This run uses the ASAP7 PDK with modified .lib files. The gates' delay, capacitance and power values were changed, so the results differ from those of the original ASAP7. The other PDK files (.lef, .gds, wire RC) are unchanged.

--- config.mk ---
export PLATFORM = asap7
export DESIGN_NAME = alu_input_ctrl
export DESIGN_NICKNAME = d
export VERILOG_FILES = /design/src/rtl/alu_input_ctrl.sv
export SDC_FILE = /design/constraint.sdc
export NUM_CORES = 1
export LEC_CHECK = 0
export BC_NLDM_LIB_FILES = /design/modified/asap7sc7p5t_AO_RVT_FF_nldm_211120.lib /design/modified/asap7sc7p5t_INVBUF_RVT_FF_nldm_220122.lib /design/modified/asap7sc7p5t_OA_RVT_FF_nldm_211120.lib /design/modified/asap7sc7p5t_SIMPLE_RVT_FF_nldm_211120.lib /design/modified/asap7sc7p5t_SEQ_RVT_FF_nldm_220123.lib
export BUFFER_PORTS_ARGS = -buffer_cell BUFx2_ASAP7_75t_R
export CAP_MARGIN = 0
export CORE_UTILIZATION = 50
export CORNER = BC
export CTS_CLUSTER_SIZE = 30
export DETAILED_ROUTE_END_ITERATION = 6
export GPL_TIMING_DRIVEN = 0
export HOLD_SLACK_MARGIN = 2.0
export PLACE_DENSITY = 0.78
export SLEW_MARGIN = 20
export SYNTH_ARGS = -nofsm -noshare
export SYNTH_HDL_FRONTEND = slang
export SYNTH_SLANG_ARGS = --single-unit
export TNS_END_PERCENT = 5
--- constraint.sdc ---
# times in ps, capacitances in fF
create_clock -name clk -period 225 [get_ports clk]
set_input_delay 33.75 -clock clk [delete_from_list [all_inputs] [get_ports clk]]
set_output_delay 33.75 -clock clk [all_outputs]
set_load 3 [all_outputs]
--- src/rtl/alu_input_ctrl.sv ---
// Operand/opcode loader for the board ALU: debounces three load buttons, latches
// A, B and op from the switch bus in order, then captures the ALU result to the LEDs.
module alu_input_ctrl #(
   parameter int unsigned NB_DATA   = 4,
   parameter int unsigned NB_OP     = 6,
   parameter int unsigned NB_SW     = 8,
   parameter int unsigned DB_CYCLES = 1000000
) (
   input  logic               clk,
   input  logic               i_rst,
   input  logic [NB_SW-1:0]   i_sw,
   input  logic               i_btn_a,
   input  logic               i_btn_b,
   input  logic               i_btn_op,
   input  logic [NB_DATA-1:0] i_alu_result,
   output logic [NB_DATA-1:0] o_alu_a,
   output logic [NB_DATA-1:0] o_alu_b,
   output logic [NB_OP-1:0]   o_alu_op,
   output logic [NB_DATA-1:0] o_leds,
   output logic               o_valid,
   output logic [2:0]         o_state
);

   localparam int unsigned CntW = $clog2(DB_CYCLES + 1);
   localparam logic [CntW-1:0] CntMax = CntW'(DB_CYCLES);

   typedef enum logic [2:0] {
      StIdle  = 3'd0,
      StHaveA = 3'd1,
      StHaveB = 3'd2,
      StExec  = 3'd3,
      StShow  = 3'd4
   } state_e;

   // Button front-end, bit 0 = A, bit 1 = B, bit 2 = op
   logic [2:0]      btn_raw;
   logic [2:0]      sync1_q, sync2_q;
   logic [2:0]      stable_q, stable_d;
   logic [2:0]      stable_dly_q;
   logic [CntW-1:0] cnt_q [3];
   logic [CntW-1:0] cnt_d [3];
   logic [2:0]      pulse;
   logic            pa, pb, pop;

   assign btn_raw = {i_btn_op, i_btn_b, i_btn_a};

   // Level flips only once the counter has already seen DB_CYCLES mismatching cycles
   always_comb begin
      for (int i = 0; i < 3; i++) begin
         stable_d[i] = stable_q[i];
         cnt_d[i]    = '0;
         if (sync2_q[i] != stable_q[i]) begin
            if (cnt_q[i] == CntMax) begin
               stable_d[i] = sync2_q[i];
            end else begin
               cnt_d[i] = cnt_q[i] + 1'b1;
            end
         end
      end
   end

   always_ff @(posedge clk or posedge i_rst) begin
      if (i_rst) begin
         sync1_q      <= '0;
         sync2_q      <= '0;
         stable_q     <= '0;
         stable_dly_q <= '0;
         for (int i = 0; i < 3; i++) begin
            cnt_q[i] <= '0;
         end
      end else begin
         sync1_q      <= btn_raw;
         sync2_q      <= sync1_q;
         stable_q     <= stable_d;
         stable_dly_q <= stable_q;
         for (int i = 0; i < 3; i++) begin
            cnt_q[i] <= cnt_d[i];
         end
      end
   end

   assign pulse = stable_q & ~stable_dly_q;
   assign pa    = pulse[0];
   assign pb    = pulse[1];
   assign pop   = pulse[2];

   // Load sequencer
   state_e             state_q, state_d;
   logic [NB_DATA-1:0] a_q, a_d;
   logic [NB_DATA-1:0] b_q, b_d;
   logic [NB_OP-1:0]   op_q, op_d;
   logic [NB_DATA-1:0] leds_q, leds_d;
   logic               valid_q, valid_d;
   logic [NB_DATA-1:0] sw_data;
   logic [NB_OP-1:0]   sw_op;
   logic               unused_sw;

   assign sw_data   = i_sw[NB_DATA-1:0];
   assign sw_op     = i_sw[NB_OP-1:0];
   assign unused_sw = ^i_sw;

   always_comb begin
      state_d = state_q;
      a_d     = a_q;
      b_d     = b_q;
      op_d    = op_q;
      leds_d  = leds_q;
      case (state_q)
         StIdle: begin
            if (pa) begin
               a_d     = sw_data;
               state_d = StHaveA;
            end
         end
         StHaveA: begin
            if (pb) begin
               b_d     = sw_data;
               state_d = StHaveB;
            end else if (pa) begin
               a_d = sw_data;
            end
         end
         StHaveB: begin
            if (pop) begin
               op_d    = sw_op;
               state_d = StExec;
            end else if (pa) begin
               a_d     = sw_data;
               state_d = StHaveA;
            end else if (pb) begin
               b_d = sw_data;
            end
         end
         StExec: begin
            leds_d  = i_alu_result;
            state_d = StShow;
         end
         StShow: begin
            if (pa) begin
               a_d     = sw_data;
               state_d = StHaveA;
            end
         end
         default: state_d = StIdle;
      endcase
      valid_d = (state_d == StShow);
   end

   always_ff @(posedge clk or posedge i_rst) begin
      if (i_rst) begin
         state_q <= StIdle;
         a_q     <= '0;
         b_q     <= '0;
         op_q    <= '0;
         leds_q  <= '0;
         valid_q <= 1'b0;
      end else begin
         state_q <= state_d;
         a_q     <= a_d;
         b_q     <= b_d;
         op_q    <= op_d;
         leds_q  <= leds_d;
         valid_q <= valid_d;
      end
   end

   assign o_alu_a  = a_q;
   assign o_alu_b  = b_q;
   assign o_alu_op = op_q;
   assign o_leds   = leds_q;
   assign o_valid  = valid_q;
   assign o_state  = state_q;

endmodule
--- asap7_excerpts/config.mk ---
# Some lines of asap7/config.mk
# The design's config.mk overrides what is set with ?=.
export DONT_USE_CELLS          = *x1p*_ASAP7* *xp*_ASAP7*
export DONT_USE_CELLS          += SDF* ICG*
export PLACE_DENSITY ?= 0.60
export MIN_ROUTING_LAYER       ?= M2
export MIN_CLK_ROUTING_LAYER   ?= M4
export MAX_ROUTING_LAYER       ?= M7
--- asap7_excerpts/tech.lef ---
# Some lines of asap7/lef/asap7_tech_1x_201209.lef
LAYER M2
  TYPE ROUTING ;
  DIRECTION HORIZONTAL ;
  WIDTH 0.018 ;
  PITCH 0.045 0.036 ;
END M2
LAYER M3
  TYPE ROUTING ;
  DIRECTION VERTICAL ;
  PITCH 0.036 ;
  WIDTH 0.018 ;
END M3
LAYER M4
  TYPE ROUTING ;
  DIRECTION HORIZONTAL ;
  PITCH 0.048 ;
  WIDTH 0.024 ;
END M4
LAYER M5
  TYPE ROUTING ;
  DIRECTION VERTICAL ;
  PITCH 0.048 ;
  WIDTH 0.024 ;
END M5
LAYER M6
  TYPE ROUTING ;
  DIRECTION HORIZONTAL ;
  PITCH 0.064 ;
  WIDTH 0.032 ;
END M6
LAYER M7
  TYPE ROUTING ;
  DIRECTION VERTICAL ;
  PITCH 0.064 ;
  WIDTH 0.032 ;
  TYPE ROUTING ;
  DIRECTION VERTICAL ;
END M7
# Some lines of asap7/lef/asap7sc7p5t_28_R_1x_220121a.lef
SITE asap7sc7p5t
  CLASS CORE ;
  SIZE 0.054 BY 0.270 ;
END asap7sc7p5t
--- asap7_excerpts/setRC.tcl ---
# Some lines of asap7/setRC.tcl
# kohm/um and fF/um, for estimates until the routed wires are extracted.
set_layer_rc -layer M2 -resistance 4.62311E-02 -capacitance 1.84542E-01
set_layer_rc -layer M3 -resistance 3.63251E-02 -capacitance 1.53955E-01
set_layer_rc -layer M4 -resistance 2.03083E-02 -capacitance 1.89434E-01
set_layer_rc -layer M5 -resistance 1.93005E-02 -capacitance 1.71593E-01
set_layer_rc -layer M6 -resistance 1.18619E-02 -capacitance 1.76146E-01
set_layer_rc -layer M7 -resistance 1.25311E-02 -capacitance 1.47030E-01
set_wire_rc -signal -resistance 3.23151E-02 -capacitance 1.73323E-01
set_wire_rc -clock -resistance 5.13971E-02 -capacitance 1.44549E-01
--- asap7_excerpts/modified/cells.lib ---
/* modified .lib (not the original values) */
/* Excerpt of the modified library that the flow read. It holds, for a selection of cell families,
   the type with the most instances after synthesis of run 1. It also covers part of the worst setup
   path after layout of run 1. Some of that path's arcs have their delay table, with only the index
   points near the path's slews and loads. Further tables are examples, with their first few index
   points only. All files have the units and conditions of the first. Everything else is left out.
   */
/* /design/modified/asap7sc7p5t_AO_RVT_FF_nldm_211120.lib (modified) */
library (asap7sc7p5t_AO_RVT_FF_nldm_211120) {
  delay_model : table_lookup;
  capacitive_load_unit (1,ff);
  leakage_power_unit : "1pW";
  time_unit : "1ps";
  voltage_unit : "1V";
  input_threshold_pct_fall : 50;
  input_threshold_pct_rise : 50;
  nom_voltage : 0.77;
  output_threshold_pct_fall : 50;
  output_threshold_pct_rise : 50;
  slew_lower_threshold_pct_fall : 10;
  slew_lower_threshold_pct_rise : 10;
  slew_upper_threshold_pct_fall : 90;
  slew_upper_threshold_pct_rise : 90;
  lu_table_template (delay_template_7x7_x1) {
    variable_1 : input_net_transition;
    variable_2 : total_output_net_capacitance;
  }
  cell (AOI21x1_ASAP7_75t_R) {
    area : 0.11664;
    leakage_power () {
      value : 126.036;
    }
    pin (Y) {
      direction : output;
      function : "(!A1 * !B) + (!A2 * !B)";
      max_capacitance : 23.04;
      timing () {
        related_pin : "A1";
        timing_sense : negative_unate;
        timing_type : combinational;
        cell_rise (delay_template_7x7_x1) {
          index_1 ("5, 10, 20");
          index_2 ("0.36, 0.72");
          values ( \
            "5.1326, 6.02376", \
            "5.94118, 6.93188", \
            "7.04745, 8.18819" \
          );
        }
      }
    }
    pin (A1) {
      direction : input;
      capacitance : 1.28938;
    }
    pin (A2) {
      direction : input;
      capacitance : 1.13336;
    }
    pin (B) {
      direction : input;
      capacitance : 1.29128;
    }
  }
}
/* /design/modified/asap7sc7p5t_INVBUF_RVT_FF_nldm_220122.lib (modified) */
library (asap7sc7p5t_INVBUF_RVT_FF_nldm_211120) {
  lu_table_template (delay_template_7x7_x1) {
    variable_1 : input_net_transition;
    variable_2 : total_output_net_capacitance;
  }
  cell (BUFx2_ASAP7_75t_R) {
    area : 0.0729;
    leakage_power () {
      value : 104.374;
    }
    pin (Y) {
      direction : output;
      function : "A";
      max_capacitance : 92.16;
      timing () {
        related_pin : "A";
        timing_sense : positive_unate;
        timing_type : combinational;
        cell_rise (delay_template_7x7_x1) {
          index_1 ("5, 10, 20");
          index_2 ("1.44, 2.88");
          values ( \
            "17.5812, 20.7497", \
            "19.6938, 22.8542", \
            "23.4375, 26.5783" \
          );
        }
      }
    }
    pin (A) {
      direction : input;
      capacitance : 0.634746;
    }
  }
  cell (INVx1_ASAP7_75t_R) {
    area : 0.04374;
    leakage_power () {
      value : 38.4871;
    }
    pin (Y) {
      direction : output;
      function : "!A";
      max_capacitance : 46.08;
      timing () {
        related_pin : "A";
        timing_sense : negative_unate;
        timing_type : combinational;
        cell_rise (delay_template_7x7_x1) {
          index_1 ("5, 10");
          index_2 ("0.72, 1.44");
          values ( \
            "4.32437, 5.96865", \
            "5.55498, 7.36882" \
          );
        }
      }
    }
    pin (A) {
      direction : input;
      capacitance : 0.670042;
    }
  }
}
/* /design/modified/asap7sc7p5t_OA_RVT_FF_nldm_211120.lib (modified) */
library (asap7sc7p5t_OA_RVT_FF_nldm_211120) {
  lu_table_template (delay_template_7x7_x1) {
    variable_1 : input_net_transition;
    variable_2 : total_output_net_capacitance;
  }
  cell (OA21x2_ASAP7_75t_R) {
    area : 0.10206;
    leakage_power () {
      value : 156.279;
    }
    pin (Y) {
      direction : output;
      function : "(A1 * B) + (A2 * B)";
      max_capacitance : 92.16;
      timing () {
        related_pin : "A1";
        timing_sense : positive_unate;
        timing_type : combinational;
        cell_rise (delay_template_7x7_x1) {
          index_1 ("5, 10, 20");
          index_2 ("1.44, 2.88, 5.76");
          values ( \
            "15.7801, 18.3333, 22.7067", \
            "17.2546, 19.8084, 24.1784", \
            "20.0816, 22.6091, 26.9702" \
          );
        }
      }
    }
    pin (A1) {
      direction : input;
      capacitance : 0.599806;
    }
    pin (A2) {
      direction : input;
      capacitance : 0.629035;
    }
    pin (B) {
      direction : input;
      capacitance : 0.617231;
    }
  }
}
/* /design/modified/asap7sc7p5t_SIMPLE_RVT_FF_nldm_211120.lib (modified) */
library (asap7sc7p5t_SIMPLE_RVT_FF_nldm_250407) {
  lu_table_template (delay_template_7x7) {
    variable_1 : input_net_transition;
    variable_2 : total_output_net_capacitance;
  }
  power_lut_template (power_template_7x7) {
    variable_1 : input_transition_time;
    variable_2 : total_output_net_capacitance;
  }
  cell (AND2x2_ASAP7_75t_R) {
    area : 0.08748;
    pin (Y) {
      direction : output;
      function : "(A * B)";
      max_capacitance : 92.16;
      timing () {
        related_pin : "B";
        timing_sense : positive_unate;
        timing_type : combinational;
        cell_rise (delay_template_7x7) {
          index_1 ("5, 10, 20");
          index_2 ("1.44, 2.88");
          values ( \
            "14.4071, 16.8934", \
            "15.8473, 18.3228", \
            "18.4873, 20.9615" \
          );
        }
      }
    }
    pin (A) {
      direction : input;
      capacitance : 0.508974;
    }
    pin (B) {
      direction : input;
      capacitance : 0.51931;
    }
  }
  cell (AND3x1_ASAP7_75t_R) {
    area : 0.08748;
    cell_leakage_power : 74.7995;
    leakage_power () {
      value : 74.7995;
    }
    pin (Y) {
      direction : output;
      function : "(A * B * C)";
      max_capacitance : 46.08;
      internal_power () {
        related_pin : "C";
        rise_power (power_template_7x7) {
          index_1 ("5, 10, 20");
          index_2 ("0.72, 1.44, 2.88");
          values ( \
            "0.271594, 0.278969, 0.28787", \
            "0.263585, 0.270881, 0.279809", \
            "0.256155, 0.260928, 0.268881" \
          );
        }
      }
    }
    pin (A) {
      direction : input;
      capacitance : 0.58799;
    }
    pin (B) {
      direction : input;
      capacitance : 0.551202;
    }
    pin (C) {
      direction : input;
      capacitance : 0.580875;
    }
  }
  cell (NAND2x1_ASAP7_75t_R) {
    area : 0.08748;
    cell_leakage_power : 105.883;
    leakage_power () {
      value : 105.883;
    }
    pin (Y) {
      direction : output;
      function : "(!A) + (!B)";
      max_capacitance : 46.08;
      timing () {
        related_pin : "A";
        timing_sense : negative_unate;
        timing_type : combinational;
        cell_rise (delay_template_7x7) {
          index_1 ("5, 10");
          index_2 ("0.72, 1.44");
          values ( \
            "9.53858, 12.0014", \
            "11.5546, 14.0321" \
          );
        }
      }
      internal_power () {
        related_pin : "B";
        rise_power (power_template_7x7) {
          index_1 ("5, 10");
          index_2 ("0.72, 1.44");
          values ( \
            "0.279711, 0.305815", \
            "0.255113, 0.277761" \
          );
        }
      }
    }
    pin (A) {
      direction : input;
      capacitance : 0.938713;
    }
    pin (B) {
      direction : input;
      capacitance : 0.940078;
    }
  }
  cell (NOR2x1_ASAP7_75t_R) {
    area : 0.08748;
    cell_leakage_power : 52.2951;
    leakage_power () {
      value : 52.2951;
    }
    pin (Y) {
      direction : output;
      function : "(!A * !B)";
      max_capacitance : 46.08;
      timing () {
        related_pin : "A";
        timing_sense : negative_unate;
        timing_type : combinational;
        cell_rise (delay_template_7x7) {
          index_1 ("5, 10, 20");
          index_2 ("0.72, 1.44, 2.88");
          values ( \
            "5.76612, 7.3715, 10.5114", \
            "6.80184, 8.45846, 11.6141", \
            "8.13618, 10.1113, 13.6177" \
          );
        }
      }
    }
    pin (A) {
      direction : input;
      capacitance : 1.01318;
    }
    pin (B) {
      direction : input;
      capacitance : 1.0269;
    }
  }
  cell (OR3x1_ASAP7_75t_R) {
    area : 0.08748;
    cell_leakage_power : 94.6487;
    leakage_power () {
      value : 94.6487;
    }
    pin (Y) {
      direction : output;
      function : "(A) + (B) + (C)";
      max_capacitance : 46.08;
    }
    pin (A) {
      direction : input;
      capacitance : 0.719065;
    }
    pin (B) {
      direction : input;
      capacitance : 0.674506;
    }
    pin (C) {
      direction : input;
      capacitance : 0.710895;
    }
  }
  cell (OR4x2_ASAP7_75t_R) {
    area : 0.11664;
    pin (Y) {
      direction : output;
      function : "(A) + (B) + (C) + (D)";
      max_capacitance : 92.16;
      timing () {
        related_pin : "C";
        timing_sense : positive_unate;
        timing_type : combinational;
        cell_fall (delay_template_7x7) {
          index_1 ("20, 40, 80");
          index_2 ("5.76, 11.52");
          values ( \
            "36.7938, 44.2696", \
            "39.7449, 47.2179", \
            "44.6543, 52.2889" \
          );
        }
      }
    }
    pin (A) {
      direction : input;
      capacitance : 0.722648;
    }
    pin (B) {
      direction : input;
      capacitance : 0.675367;
    }
    pin (C) {
      direction : input;
      capacitance : 0.672851;
    }
    pin (D) {
      direction : input;
      capacitance : 0.692687;
    }
  }
  cell (OR5x2_ASAP7_75t_R) {
    area : 0.13122;
    pin (Y) {
      direction : output;
      function : "(A) + (B) + (C) + (D) + (E)";
      max_capacitance : 92.16;
      timing () {
        related_pin : "B";
        timing_sense : positive_unate;
        timing_type : combinational;
        cell_fall (delay_template_7x7) {
          index_1 ("20, 40");
          index_2 ("2.88, 5.76");
          values ( \
            "36.0932, 41.0739", \
            "39.9266, 44.8905" \
          );
        }
      }
    }
    pin (A) {
      direction : input;
      capacitance : 0.623989;
    }
    pin (B) {
      direction : input;
      capacitance : 0.574797;
    }
    pin (C) {
      direction : input;
      capacitance : 0.572609;
    }
    pin (D) {
      direction : input;
      capacitance : 0.572473;
    }
    pin (E) {
      direction : input;
      capacitance : 0.618643;
    }
  }
  cell (TIEHIx1_ASAP7_75t_R) {
    area : 0.04374;
    cell_leakage_power : 0.977276;
    leakage_power () {
      value : 0.977276;
    }
    pin (H) {
      direction : output;
      function : "1";
    }
  }
  cell (XOR2x2_ASAP7_75t_R) {
    area : 0.16038;
    cell_leakage_power : 315.44;
    leakage_power () {
      value : 315.44;
    }
    pin (Y) {
      direction : output;
      function : "(A * !B) + (!A * B)";
      max_capacitance : 92.16;
      timing () {
        related_pin : "B";
        timing_sense : non_unate;
        timing_type : combinational;
        cell_rise (delay_template_7x7) {
          index_1 ("10, 20");
          index_2 ("1.44, 2.88, 5.76");
          values ( \
            "23.6147, 26.0566, 30.2128", \
            "26.3676, 28.8074, 32.9658" \
          );
        }
      }
    }
    pin (A) {
      direction : input;
      capacitance : 1.11533;
    }
    pin (B) {
      direction : input;
      capacitance : 1.21155;
    }
  }
}
/* /design/modified/asap7sc7p5t_SEQ_RVT_FF_nldm_220123.lib (modified) */
library (asap7sc7p5t_SEQ_RVT_FF_nldm_220123) {
  lu_table_template (delay_template_7x7) {
    variable_1 : input_net_transition;
    variable_2 : total_output_net_capacitance;
  }
  power_lut_template (passive_power_template_7x1) {
    variable_1 : input_transition_time;
  }
  cell (DFFASRHQNx1_ASAP7_75t_R) {
    area : 0.37908;
    leakage_power () {
      value : 280.286;
    }
    pin (QN) {
      direction : output;
      function : "IQN";
      max_capacitance : 46.08;
      timing () {
        related_pin : "CLK";
        timing_sense : non_unate;
        timing_type : rising_edge;
        cell_fall (delay_template_7x7) {
          index_1 ("10, 20, 40, 80");
          index_2 ("2.88, 5.76");
          values ( \
            "46.8457, 56.1872", \
            "49.5661, 58.9081", \
            "53.5796, 62.9291", \
            "58.926, 68.2713" \
          );
        }
      }
    }
    pin (CLK) {
      direction : input;
      capacitance : 0.477994;
      internal_power () {
        when : "(!D * !RESETN * !SETN * !QN)";
        rise_power (passive_power_template_7x1) {
          index_1 ("5, 10");
          values ( \
            "0.304395, 0.299991" \
          );
        }
      }
    }
    pin (D) {
      direction : input;
      capacitance : 0.592258;
    }
    pin (RESETN) {
      direction : input;
      capacitance : 0.762764;
    }
    pin (SETN) {
      direction : input;
      capacitance : 1.10624;
    }
    ff (IQN,IQNN) {
      clear : "!SETN";
      clocked_on : "CLK";
      next_state : "!D";
      preset : "!RESETN";
    }
  }
}
Results with the modified .lib:
# Word-level counts from Yosys, hierarchy flattened
# Index checks and enable logic that the tools add are counted.
# Widths: inputs -> output; s select.
word_totals:
  output_inout_bits: 22
  word_cells: 62
  reg_bits: 94
  inputBits: 17
op_classes:
  n_addsub: 3
  n_eq_ne: 14
  n_bitwise: 2
  n_reduce_logical: 10
  muxes: 18
op_table:
  columns: ["cell", "n"]
  rows:
  - ["$mux 20", 6]
  - ["$add 20x1->20 const B", 3]
  - ["$eq 20x20->1 const B", 3]
  - ["$mux 4", 6]
  - ["$pmux 3 s4", 1]
  - ["$pmux 4 s3", 1]
  - ["$mux 3", 3]
  - ["$pmux 4 s2", 1]
  - ["$reduce_and 2->1", 4]
  - ["$eq 3x2->1 const B", 2]
  - ["$eq 3x3->1 const B", 2]
  - ["$ne 2x2->1 const B", 3]
  - ["$reduce_and 3->1", 2]
  - ["$and 3x3->3", 1]
  - ["$eq 3x1->1 const B", 1]
  - ["$logic_not 3->1", 1]
  - ["$ne 1x1->1", 3]
  - ["$not 3->3", 1]
  - ["$reduce_bool 3->1", 1]
  - ["$reduce_bool 2->1", 1]
  - ["$reduce_or 2->1", 1]

# Depth between registers and ports, before layout
# Gate-level depths: netlist of run 1.
depth:
  depth_word: 6
  mapped_depth: 7
  depth_no_buf: 5

# Least setup slack after synthesis of run 1
# Ideal clock, no wire load.
synth_path:
  kind: "register -> register"
  from: "register cnt_q[0] (netlist bit)"
  to: "register cnt_q[17] (netlist bit)"
  t_required_ps: 210.9
  period_less_slack_ps: 224.5
  arrival_time_ps: 210.4
  setup_slack_ps: 0.5
  stages_incl_launch_ff: 8
  cell_sequence: "DFFASRHQNx1 -> BUFx6f -> OR5x1 -> OR4x1 -> BUFx6f -> OR4x1 -> XOR2x2 -> AND2x4"
synth_lines:
  columns: ["element", "line", "rtl"]
  rows:
  - ["start, declared", "40", "logic [CntW-1:0] cnt_q [3];"]
  - ["start signal, assigned by index", "77", "cnt_q[i] <= cnt_d[i];"]

# Use of the excerpt's cells after synthesis of run 1
synth_cell_usage:
  columns: ["cell_type", "n", "area_um2"]
  rows:
  - ["DFFASRHQNx1", 93, 35.254]
  - ["INVx1", 50, 2.187]
  - ["NAND2x1", 47, 4.112]
  - ["AND3x1", 46, 4.024]
  - ["OR3x1", 27, 2.362]
  - ["AND2x2", 20, 1.750]
  - ["OA21x2", 17, 1.735]
  - ["XOR2x2", 15, 2.406]
  - ["AOI21x1", 5, 0.583]
  - ["BUFx2", 5, 0.364]
  - ["NOR2x1", 2, 0.175]
  - ["TIEHIx1", 1, 0.044]
  - ["types not in the excerpt (17)", 88, 9.667]
  - ["total", 416, 64.662]

# Worst setup path after layout of run 1, arc by arc
# Loads are pin plus wire capacitance. Wire resistance can move a delay away from a plain table lookup.
layout_path_start:
  kind: "register -> register"
  launch_clock_arrival_ps: 68.5
layout_arcs:
  columns: ["cell_type", "pins", "edges", "input_wire_delay_ps", "input_slew_ps", "load_fF", "cell_delay_ps", "t_out_ps"]
  rows:
  - ["DFFASRHQNx1", "CLK->QN", "rise->fall", 0.0, 27.0, 5.27, 58.4, 126.9]
  - ["OR5x2", "B->Y", "fall->fall", 0.5, 38.9, 5.57, 44.0, 171.4]
  - ["OR4x2", "C->Y", "fall->fall", 0.8, 22.8, 7.40, 38.6, 210.8]
  - ["OR3x1", "C->Y", "fall->fall", 1.4, 26.0, 3.10, 26.5, 238.7]
  - ["XOR2x2", "B->Y", "fall->rise", 0.2, 18.3, 0.68, 24.6, 263.5]
  - ["AND2x2", "B->Y", "rise->rise", 0.1, 6.5, 0.75, 13.6, 277.2]
layout_capture:
  arrival_time_ps: 277.2
  t_required_ps: 281.0
  setup_slack_ps: 3.8

Results with the modified .lib:
==> results.txt, run 1 <==
WL/cell = 1.55 um
Post-Syn Area = 64.7 um^2
skew final = 4.18 ps
DPL Wire Length = 741 um
# IOs = 39
Slew Limit Fails = 0
outcome = finished, final reports clean
vias in the first global route = 4088
Min-Delay Path Class = in2reg
largest net degree at the start of global routing = 36
Setup crit start kind = flop
relative slew slack = 76.3%
Netlist cell types = 29
CTS tree = built
fmax = 4.52 GHz
Iter 0 DRT Violations = 123
clk root buf = BUFx4
CP Capture Point = cnt_q[55]
Detail Route Antenna Nets = 0
number of max-cap violations = 0
DRC = 0
crit end category = flop
register area share after synthesis = 54.5%
port bufs = 36
worst reg2reg path startpoint = cnt_q[40]
Clk Latency, worst-skew pair = 69 ps
Die W = 13.4 um
Sink Count = 93
diode count = 0
placer congestion estimate = 0.530
first-pass GRT wire length = 1.81 mm
worst reg-to-reg setup slack = 4 ps
part of the cycle the worst path needs = 98.3%
Die Area = 179 um^2
Leak Pwr = 50.1 nW
Clock transition at path regs = 27 ps
Rows = 41
first element of the critical path = cnt_q[40]
worst slew pin tran = 75.9 ps
die height = 13.4 um
GR Overflow Total = 0
Detailed Route WL = 1.05 mm
final hold slack = 7.66 ps
H-tree levels = 3
Nets = 607
# setup viols final = 0
total core area = 126 um^2
final-report hold violation count = 0
DR vias = 4308
global-route usage over all layers = 7.63%
crit path DAT = 277 ps
cts bufs inserted = 9
vias per cell = 6.36
area growth from synthesis to layout = 21.9%
Power per Cell Area = 10300 mW/mm^2
critical path required time = 281 ps
RSZ-0062 raised after global routing = yes
warnings from Yosys = 1
worst vdd ir = 3.52 mV
FF+latch count, synth = 93
fin crit period = 221 ps
Total Power = 0.808 mW
Initial Util = 51.5%
Avg Synthesized Cell Area = 0.155 um^2
fin util = 62.8%
reg2reg path depth = 5
critical path class = reg2reg
Worst Path Max Fanout = 9
RR Endpoint = cnt_q[55]
Gate Count Post-Synth = 416
maximum root-to-sink buffer count = 2
DR pass1 iterations = 5
share of cells above drive strength 1 = 29.4%
## power breakdown
group	internal (mW)	switching, mW
Combinational	0.0304	0.0490
Clock	0.172	0.213
Sequential	0.334	0.0106
Total	0.536	0.272
## cell usage after synthesis
library cell  count  area share [%]
TIEHIx1           1           0.068
AO221x1           1            0.23
INVx1            50             3.4
OR2x2            17             2.3
NAND3x1           1            0.25
BUFx3             2            0.27
AND3x1           46             6.2
OA211x2           2            0.36
XNOR2x2           1            0.25
DFFASRHQNx1      93              55
AND2x4            1            0.23
AO21x1            5            0.68
NAND2x1          47             6.4
OR3x1            27             3.7
AND4x1           11             1.7
XNOR2x1           1            0.27
OA21x2           17             2.7
BUFx2             5            0.56
OR5x1             4            0.72
AND2x2           20             2.7
BUFx6f            2            0.45
AOI211x1          4             1.1
AND3x2            1            0.16
OR4x1            22             3.5
XOR2x2           15             3.7
OA31x2            1            0.34
AOI21x1           5            0.90
NOR2x1            2            0.27
OAI21x1          12             2.2
## metrics by stage
step | cell area (um^2) | setup WS, ps | TNS [ps] | cells
2_1_floorplan | 68.7 | 0.467 | 0 | 508
3_3_place_gp | 73.7 | -6.27 | -8.27 | 626
3_5_place_dp | 74.4 | -6.62 | -10.5 | 628
4_1_cts | 78.7 | 0.657 | 0 | 675
5_1_grt | 78.8 | -0.173 | -0.173 | 677
6_report | 78.8 | 3.78 | 0 | 677
## per-layer routing
layer	vias up	global-route usage, %	routed length, um
M7	-	0	0
M6	0	0	0
M5	0	3.17	35
M4	36	1.78	75
M3	221	16.1	553
M2	2397	16.5	384
M1	1654	-	-
## worst min path at each step
stage | from | end | slack (ps) | depth (start not counted)
2_1_floorplan | i_btn_a | sync1_q[0] | 24 | 0
6_report | i_sw[4] | o_alu_op[4] | 8 | 4
3_5_place_dp | sync1_q[2] | sync2_q[2] | 29 | 1
3_3_place_gp | sync1_q[2] | sync2_q[2] | 30 | 1
4_1_cts | i_sw[5] | o_alu_op[5] | 5 | 4
5_1_grt | i_sw[4] | o_alu_op[4] | 4 | 4
## sequential cells by signal, indices dropped and copies added (netlist names)
register,flops
stable_q,3
o_leds,4
cnt_q,60
o_alu_a,4
o_alu_b,4
o_alu_op,6
stable_dly_q,3
o_state,3
sync2_q,3
sync1_q,3
## kinds of logic (layout without fill, tap and decap cells)
group / Yosys count / in the layout / share of synthesized area, %
DFF: 93 / 93 / 54.5
xor gates and xnor gates: 17 / 17 / 4.24
AOI/OAI and AO/OA: 47 / 47 / 8.43
other: 1 / 93 / 0.0676
and+or+nand+nor: 199 / 199 / 28.1
buffers and inverters: 59 / 146 / 4.67
## placed cells by master, fill, tap and decap left out, types with 3 or more instances in the layout
cell type,instances
NAND2x1,47
OR3x1,27
OR5x1,3
AND2x2,20
BUFx4,9
OR2x2,17
AOI211x1,4
AO21x1,5
AND3x1,46
AND4x1,11
BUFx2,71
INVx1,49
DFFASRHQNx1,93
TIEHIx1,93
BUFx3,6
OR4x1,20
XOR2x2,15
OA21x2,17
OAI21x1,12
BUFx6f,3
AOI21x1,5
## cell type report
type,instances,area [um^2]
Buffer,8,0.685
Tie cell,93,4.07
Tap cell,82,2.39
Fill cell,635,46.7
Inverter,50,2.20
Multi-Input combinational cell,263,26.4
Clock inverter,3,0.233
Timing Repair Buffer,72,5.80
Clock buffer,13,1.82
Sequential cell,93,35.3
## timing repair
action	in CTS	in global routing
setup buffers	3	1
endpoints found under the hold margin	46	1
resized for setup	2	1
gates cloned	0	0
pin swaps	1	2
setup endpoints to repair	5	6
hold buffers	29	1
## worst max-delay path, stage by stage (launching register included)
cell,delay (ps)
DFFASRHQNx1,58
OR5x2,44
OR4x2,39
OR3x1,27
XOR2x2,25
AND2x2,14
(Power assumes the default switching activity.)
==> inputs of run 2 (changes only) <==
- BUFFER_PORTS_ARGS: -buffer_cell BUFx2_ASAP7_75t_R -> -buffer_cell BUFx4_ASAP7_75t_R
Results with the modified .lib:
==> results.txt, run 2 (synthesized netlist as in run 1, its figures left out) <==
outcome = finished, final reports clean
Placed Area = 75.4 um^2 (+1.4%)
Placed Instances = 628 (unchanged)
cts bufs inserted = 9 (unchanged)
# setup viols final = 0 (unchanged)
Iter 0 DRT Violations = 131 (+6.5%)
largest net degree at the start of global routing = 42 (+17%)
H-tree levels = 3 (unchanged)
number of max-cap violations = 0 (unchanged)
worst path cell trace = OR5x2, OR4x2, OR3x1, XOR2x2, AND2x2
critical path required time = 282 ps (about the same)
final cell count without fillers = 670 (-1.0%)
Total Power = 0.799 mW (-1.2%)
most frequent cells in the layout = 93 x DFFASRHQNx1, 93 x TIEHIx1, 48 x INVx1
Power per Cell Area = 10100 mW/mm^2 (-1.9%)
post-route cell area = 79.4 um^2 (+0.65%)
placer congestion estimate = 0.530 (about the same)
setup tns final = 0 ps (unchanged)
DRC = 0 (unchanged)
crit path DAT = 281 ps (+3 ps)
total core area = 126 um^2 (unchanged)
vias per cell = 6.34 (-0.39%)
delay-heaviest family, CP = simple AND/OR/NAND/NOR gates
share of cells above drive strength 1 = 28.7% (-0.67 points)
fin crit period = 224 ps (+2.77 ps)
final-report hold violation count = 0 (unchanged)
DR vias = 4247 (-1.4%)
FILL cells = 624 (-1.7%)
DP Worst Slack = -7.39 ps (-0.769 ps)
GR Overflow Total = 0 (unchanged)
first-pass GRT wire length = 1.83 mm (+1.4%)
Detailed Route WL = 1.08 mm (+2.8%)
CP peak stage delay = 61 ps (+2 ps)
Clock transition at path regs = 28 ps (about the same)
Min-Delay Path Class = in2reg
CP max stage cell = DFFASRHQNx1
vias in the first global route = 4123 (+0.86%)
die height = 13.4 um (unchanged)
port bufs = 36 (unchanged)
final worst setup slack = 1.01 ps (-2.77 ps)
RSZ-0062 raised after global routing = yes
max reg flops = 60 (unchanged)
Largest Register = cnt_q
critical path class = reg2reg
Sink Count = 93 (unchanged)
Die Area = 179 um^2 (unchanged)
Clk Latency, worst-skew pair = 69 ps (about the same)
Setup crit start kind = flop
CP Buf/Inv Count = 0 (unchanged)
WL/cell = 1.61 um (+3.8%)
Rows = 41 (unchanged)
skew final = 4.29 ps (+0.109 ps)
# IOs = 39 (unchanged)
final hold slack = 6.14 ps (-1.52 ps)
Slew Limit Fails = 0 (unchanged)
worst vdd ir = 3.91 mV (+11%)
area growth from synthesis to layout = 22.7%
CTS tree = built
global-route usage over all layers = 7.75% (+0.12 points)
Die W = 13.4 um (unchanged)
Initial Util = 51.5% (unchanged)
worst slew pin tran = 112 ps (+36.2 ps)
part of the cycle the worst path needs = 99.6% (+1.2 points)
Worst Path Max Fanout = 9 (unchanged)
DR pass1 iterations = 4 (-1)
maximum root-to-sink buffer count = 2 (unchanged)
relative slew slack = 65.0% (-11 points)
DPL Wire Length = 773 um (+4.3%)
clk root buf = BUFx4
Nets = 600 (-1.2%)
diode count = 0 (unchanged)
fin util = 63.2% (+0.41 points)
fmax = 4.46 GHz (-1.2%)
crit end category = flop
Detail Route Antenna Nets = 0 (unchanged)
Leak Pwr = 51.1 nW (+2.1%)
run 2: final timing paths:
| check | from | to | slack (ps) | cells past startpoint |
|---|---|---|---|---|
| max | cnt_q[40] | cnt_q[55] | 1 | 5 |
| min | i_alu_result[2] | o_leds[2] | 6 | 3 |
| max reg2reg | cnt_q[40] | cnt_q[55] | 1 | 5 |
| min reg2reg | sync1_q[2] | sync2_q[2] | 30 | 1 |
| max in group asynchronous | i_rst | cnt_q[33] | 101 | 5 |
| min in group asynchronous | i_rst | o_leds[2] | 15 | 3 |
run 2: worst reg2reg max path, stage delays in order, from the launching register on:
cell and delay [ps]:
DFFASRHQNx1 61, OR5x2 45, OR4x2 39, OR3x1 28, XOR2x2 25, AND2x2 14
run 2: area by class of cell:
cell class | instances | area [um^2] | share of cell area, %
Multi-Input combinational cell | 263 | 26.4 | 33.3
Tie cell | 93 | 4.07 | 5.13
Clock inverter | 4 | 0.292 | 0.367
Clock buffer | 12 | 1.68 | 2.11
Tap cell | 82 | 2.39 | 3.01
Sequential cell | 93 | 35.3 | 44.4
Inverter | 50 | 2.22 | 2.79
Buffer | 8 | 0.744 | 0.937
Timing Repair Buffer | 65 | 6.33 | 7.97
run 2: what timing repair did:
item                                    4_1_cts  5_1_grt
setup buffers                                 3        0
hold buffers                                 17        7
endpoints found under the hold margin        61        7
gates resized for setup                       3        3
pin swaps                                     2        3
endpoints found under the setup margin        7        8
run 2: routing by layer:
| metal | global-route usage [%] | share of wire (%) | wire [um] | up-vias |
|---|---|---|---|---|
| M3 | 16.0 | 53 | 569 | 173 |
| M5 | 3.47 | 3.8 | 41 | 0 |
| M4 | 1.69 | 5.9 | 64 | 41 |
| M6 | 0 | 0 | 0 | 0 |
| M2 | 17.0 | 37 | 401 | 2393 |
| M7 | 0 | 0 | 0 | - |
| M1 | - | - | - | 1640 |
run 2: power by group:
part	switching (mW)	internal (mW)	total, mW
registers	0.0105	0.334	0.344
logic	0.0483	0.0324	0.0808
clock network	0.212	0.161	0.374
==> inputs of run 3 (changes only) <==
--- a/config.mk
+++ b/config.mk
@@ -6,4 +6,5 @@
 export NUM_CORES = 1
 export LEC_CHECK = 0
+export ABC_CLOCK_PERIOD_IN_PS = 225
 export BC_NLDM_LIB_FILES = /design/modified/asap7sc7p5t_AO_RVT_FF_nldm_211120.lib /design/modified/asap7sc7p5t_INVBUF_RVT_FF_nldm_220122.lib /design/modified/asap7sc7p5t_OA_RVT_FF_nldm_211120.lib /design/modified/asap7sc7p5t_SIMPLE_RVT_FF_nldm_211120.lib /design/modified/asap7sc7p5t_SEQ_RVT_FF_nldm_220123.lib
 export BUFFER_PORTS_ARGS = -buffer_cell BUFx4_ASAP7_75t_R
==> constraint.sdc (replaced) <==
# times in ps, capacitances in fF
create_clock -name clk -period 225 [get_ports clk]
set_input_delay 22.5 -clock clk [delete_from_list [all_inputs] [get_ports clk]]
set_output_delay 22.5 -clock clk [all_outputs]
set_load 3 [all_outputs]
Results with the modified .lib:
==> results.txt, run 3 (synthesized netlist as in run 1, its figures left out) <==
largest net degree at the start of global routing = 42 (unchanged)
WL/cell = 1.60 um (-0.54%)
die height = 13.4 um (unchanged)
number of max-cap violations = 0 (unchanged)
Detail Route Antenna Nets = 0 (unchanged)
Total Power = 0.804 mW (+0.72%)
Largest Register = cnt_q
fin crit period = 221 ps (-3.14 ps)
final-report hold violation count = 0 (unchanged)
CTS tree = built
Detailed Route WL = 1.09 mm (+1.4%)
Rows = 41 (unchanged)
part of the cycle the worst path needs = 98.2% (-1.4 points)
first-pass GRT wire length = 1.87 mm (+2.1%)
DR vias = 4301 (+1.3%)
H-tree levels = 3 (unchanged)
cts bufs inserted = 9 (unchanged)
total core area = 126 um^2 (unchanged)
Clock transition at path regs = 28 ps (about the same)
outcome = finished, final reports clean
critical path class = reg2reg
setup tns final = 0 ps (unchanged)
crit end category = flop
DR pass1 iterations = 4 (unchanged)
diode count = 0 (unchanged)
Initial Util = 51.5% (unchanged)
DRC = 0 (unchanged)
share of cells above drive strength 1 = 30.1% (+1.4 points)
Slew Limit Fails = 0 (unchanged)
relative slew slack = 65.6% (+0.67 points)
vias in the first global route = 4178 (+1.3%)
max reg flops = 60 (unchanged)
Power per Cell Area = 10000 mW/mm^2 (-0.49%)
Iter 0 DRT Violations = 124 (-5.3%)
DPL Wire Length = 773 um (unchanged)
critical path required time = 283 ps (+2 ps)
clk root buf = BUFx4
post-route cell area = 80.3 um^2 (+1.2%)
crit path DAT = 279 ps (-2 ps)
area growth from synthesis to layout = 24.2%
Clk Latency, worst-skew pair = 69 ps (about the same)
# setup viols final = 0 (unchanged)
skew final = 4.41 ps (+0.121 ps)
DP Worst Slack = -7.39 ps (unchanged)
Nets = 613 (+2.2%)
vias per cell = 6.30 (-0.66%)
GR Overflow Total = 0 (unchanged)
port bufs = 36 (unchanged)
placer congestion estimate = 0.530 (unchanged)
final worst setup slack = 4.15 ps (+3.14 ps)
maximum root-to-sink buffer count = 2 (unchanged)
Min-Delay Path Class = in2reg
global-route usage over all layers = 7.92% (+0.17 points)
Placed Area = 75.4 um^2 (unchanged)
worst vdd ir = 3.91 mV (about the same)
worst slew pin tran = 110 ps (-2.13 ps)
Setup crit start kind = flop
Die W = 13.4 um (unchanged)
Sink Count = 93 (unchanged)
Placed Instances = 628 (unchanged)
most frequent cells in the layout = 93 x DFFASRHQNx1, 93 x TIEHIx1, 48 x INVx1
# IOs = 39 (unchanged)
Die Area = 179 um^2 (unchanged)
Leak Pwr = 51.9 nW (+1.4%)
final cell count without fillers = 683 (+1.9%)
fmax = 4.53 GHz (+1.4%)
Worst Path Max Fanout = 9 (unchanged)
==> run 3: cell types whose count changed in the layout (fill, tap and decap cells not counted) <==
| cell | before | now |
|---|---|---|
| OR5x1 | 3 | 4 |
| BUFx2 | 29 | 40 |
| OR5x2 | 1 | 0 |
| BUFx3 | 3 | 5 |
==> run 3: timing repair <==
action,in CTS,in global routing
setup buffers,3,2
hold buffers,35,0
resized for setup,2,3
endpoints found under the setup margin,6,7
pin swaps,2,0
endpoints found under the hold margin,61,0
==> run 3: critical path, stage by stage (launching register included) <==
cell and delay, ps:
DFFASRHQNx1 45, BUFx6f 21, OR5x1 32, OR4x2 39, OR4x1 32, XOR2x2 26
AND2x4 13
==> run 3: cell type report <==
cell class	count	area (um^2)
Buffer	8	0.744
Tap cell	82	2.39
Clock buffer	12	1.68
Fill cell	612	45.2
Timing Repair Buffer	78	7.30
Multi-Input combinational cell	263	26.4
Inverter	50	2.22
Tie cell	93	4.07
Clock inverter	4	0.292
Sequential cell	93	35.3
==> run 3: final timing paths <==
path / from / to / slack [ps] / depth (start not counted)
max: cnt_q[0] / cnt_q[17] / 4 / 6
min: i_alu_result[1] / o_leds[1] / 12 / 4
max reg2reg: cnt_q[0] / cnt_q[17] / 4 / 6
min reg2reg: sync1_q[2] / sync2_q[2] / 30 / 1
max in group asynchronous: i_rst / cnt_q[33] / 91 / 6
min in group asynchronous: i_rst / o_leds[1] / 22 / 4
==> run 3: metal layers <==
metal	GRT usage [%]	wire length, um	vias up
M1	-	-	1666
M2	17.4	408	2416
M3	16.5	578	184
M4	1.72	64	35
M5	3.38	42	0
M6	0	0	0
M7	0	0	-
==> run 3: through the flow <==
step	utilization (%)	hold slack, ps
CTS	63.8	9.42
floorplan	-	12.8
global route	64.0	8.51
finish	64.0	12.3
global placement	59.5	29.4
detailed placement	60.1	29.8
==> run 3: power breakdown <==
group	switching, mW	internal, mW
Combinational	0.0513	0.0362
Sequential	0.00915	0.334
Clock	0.213	0.161
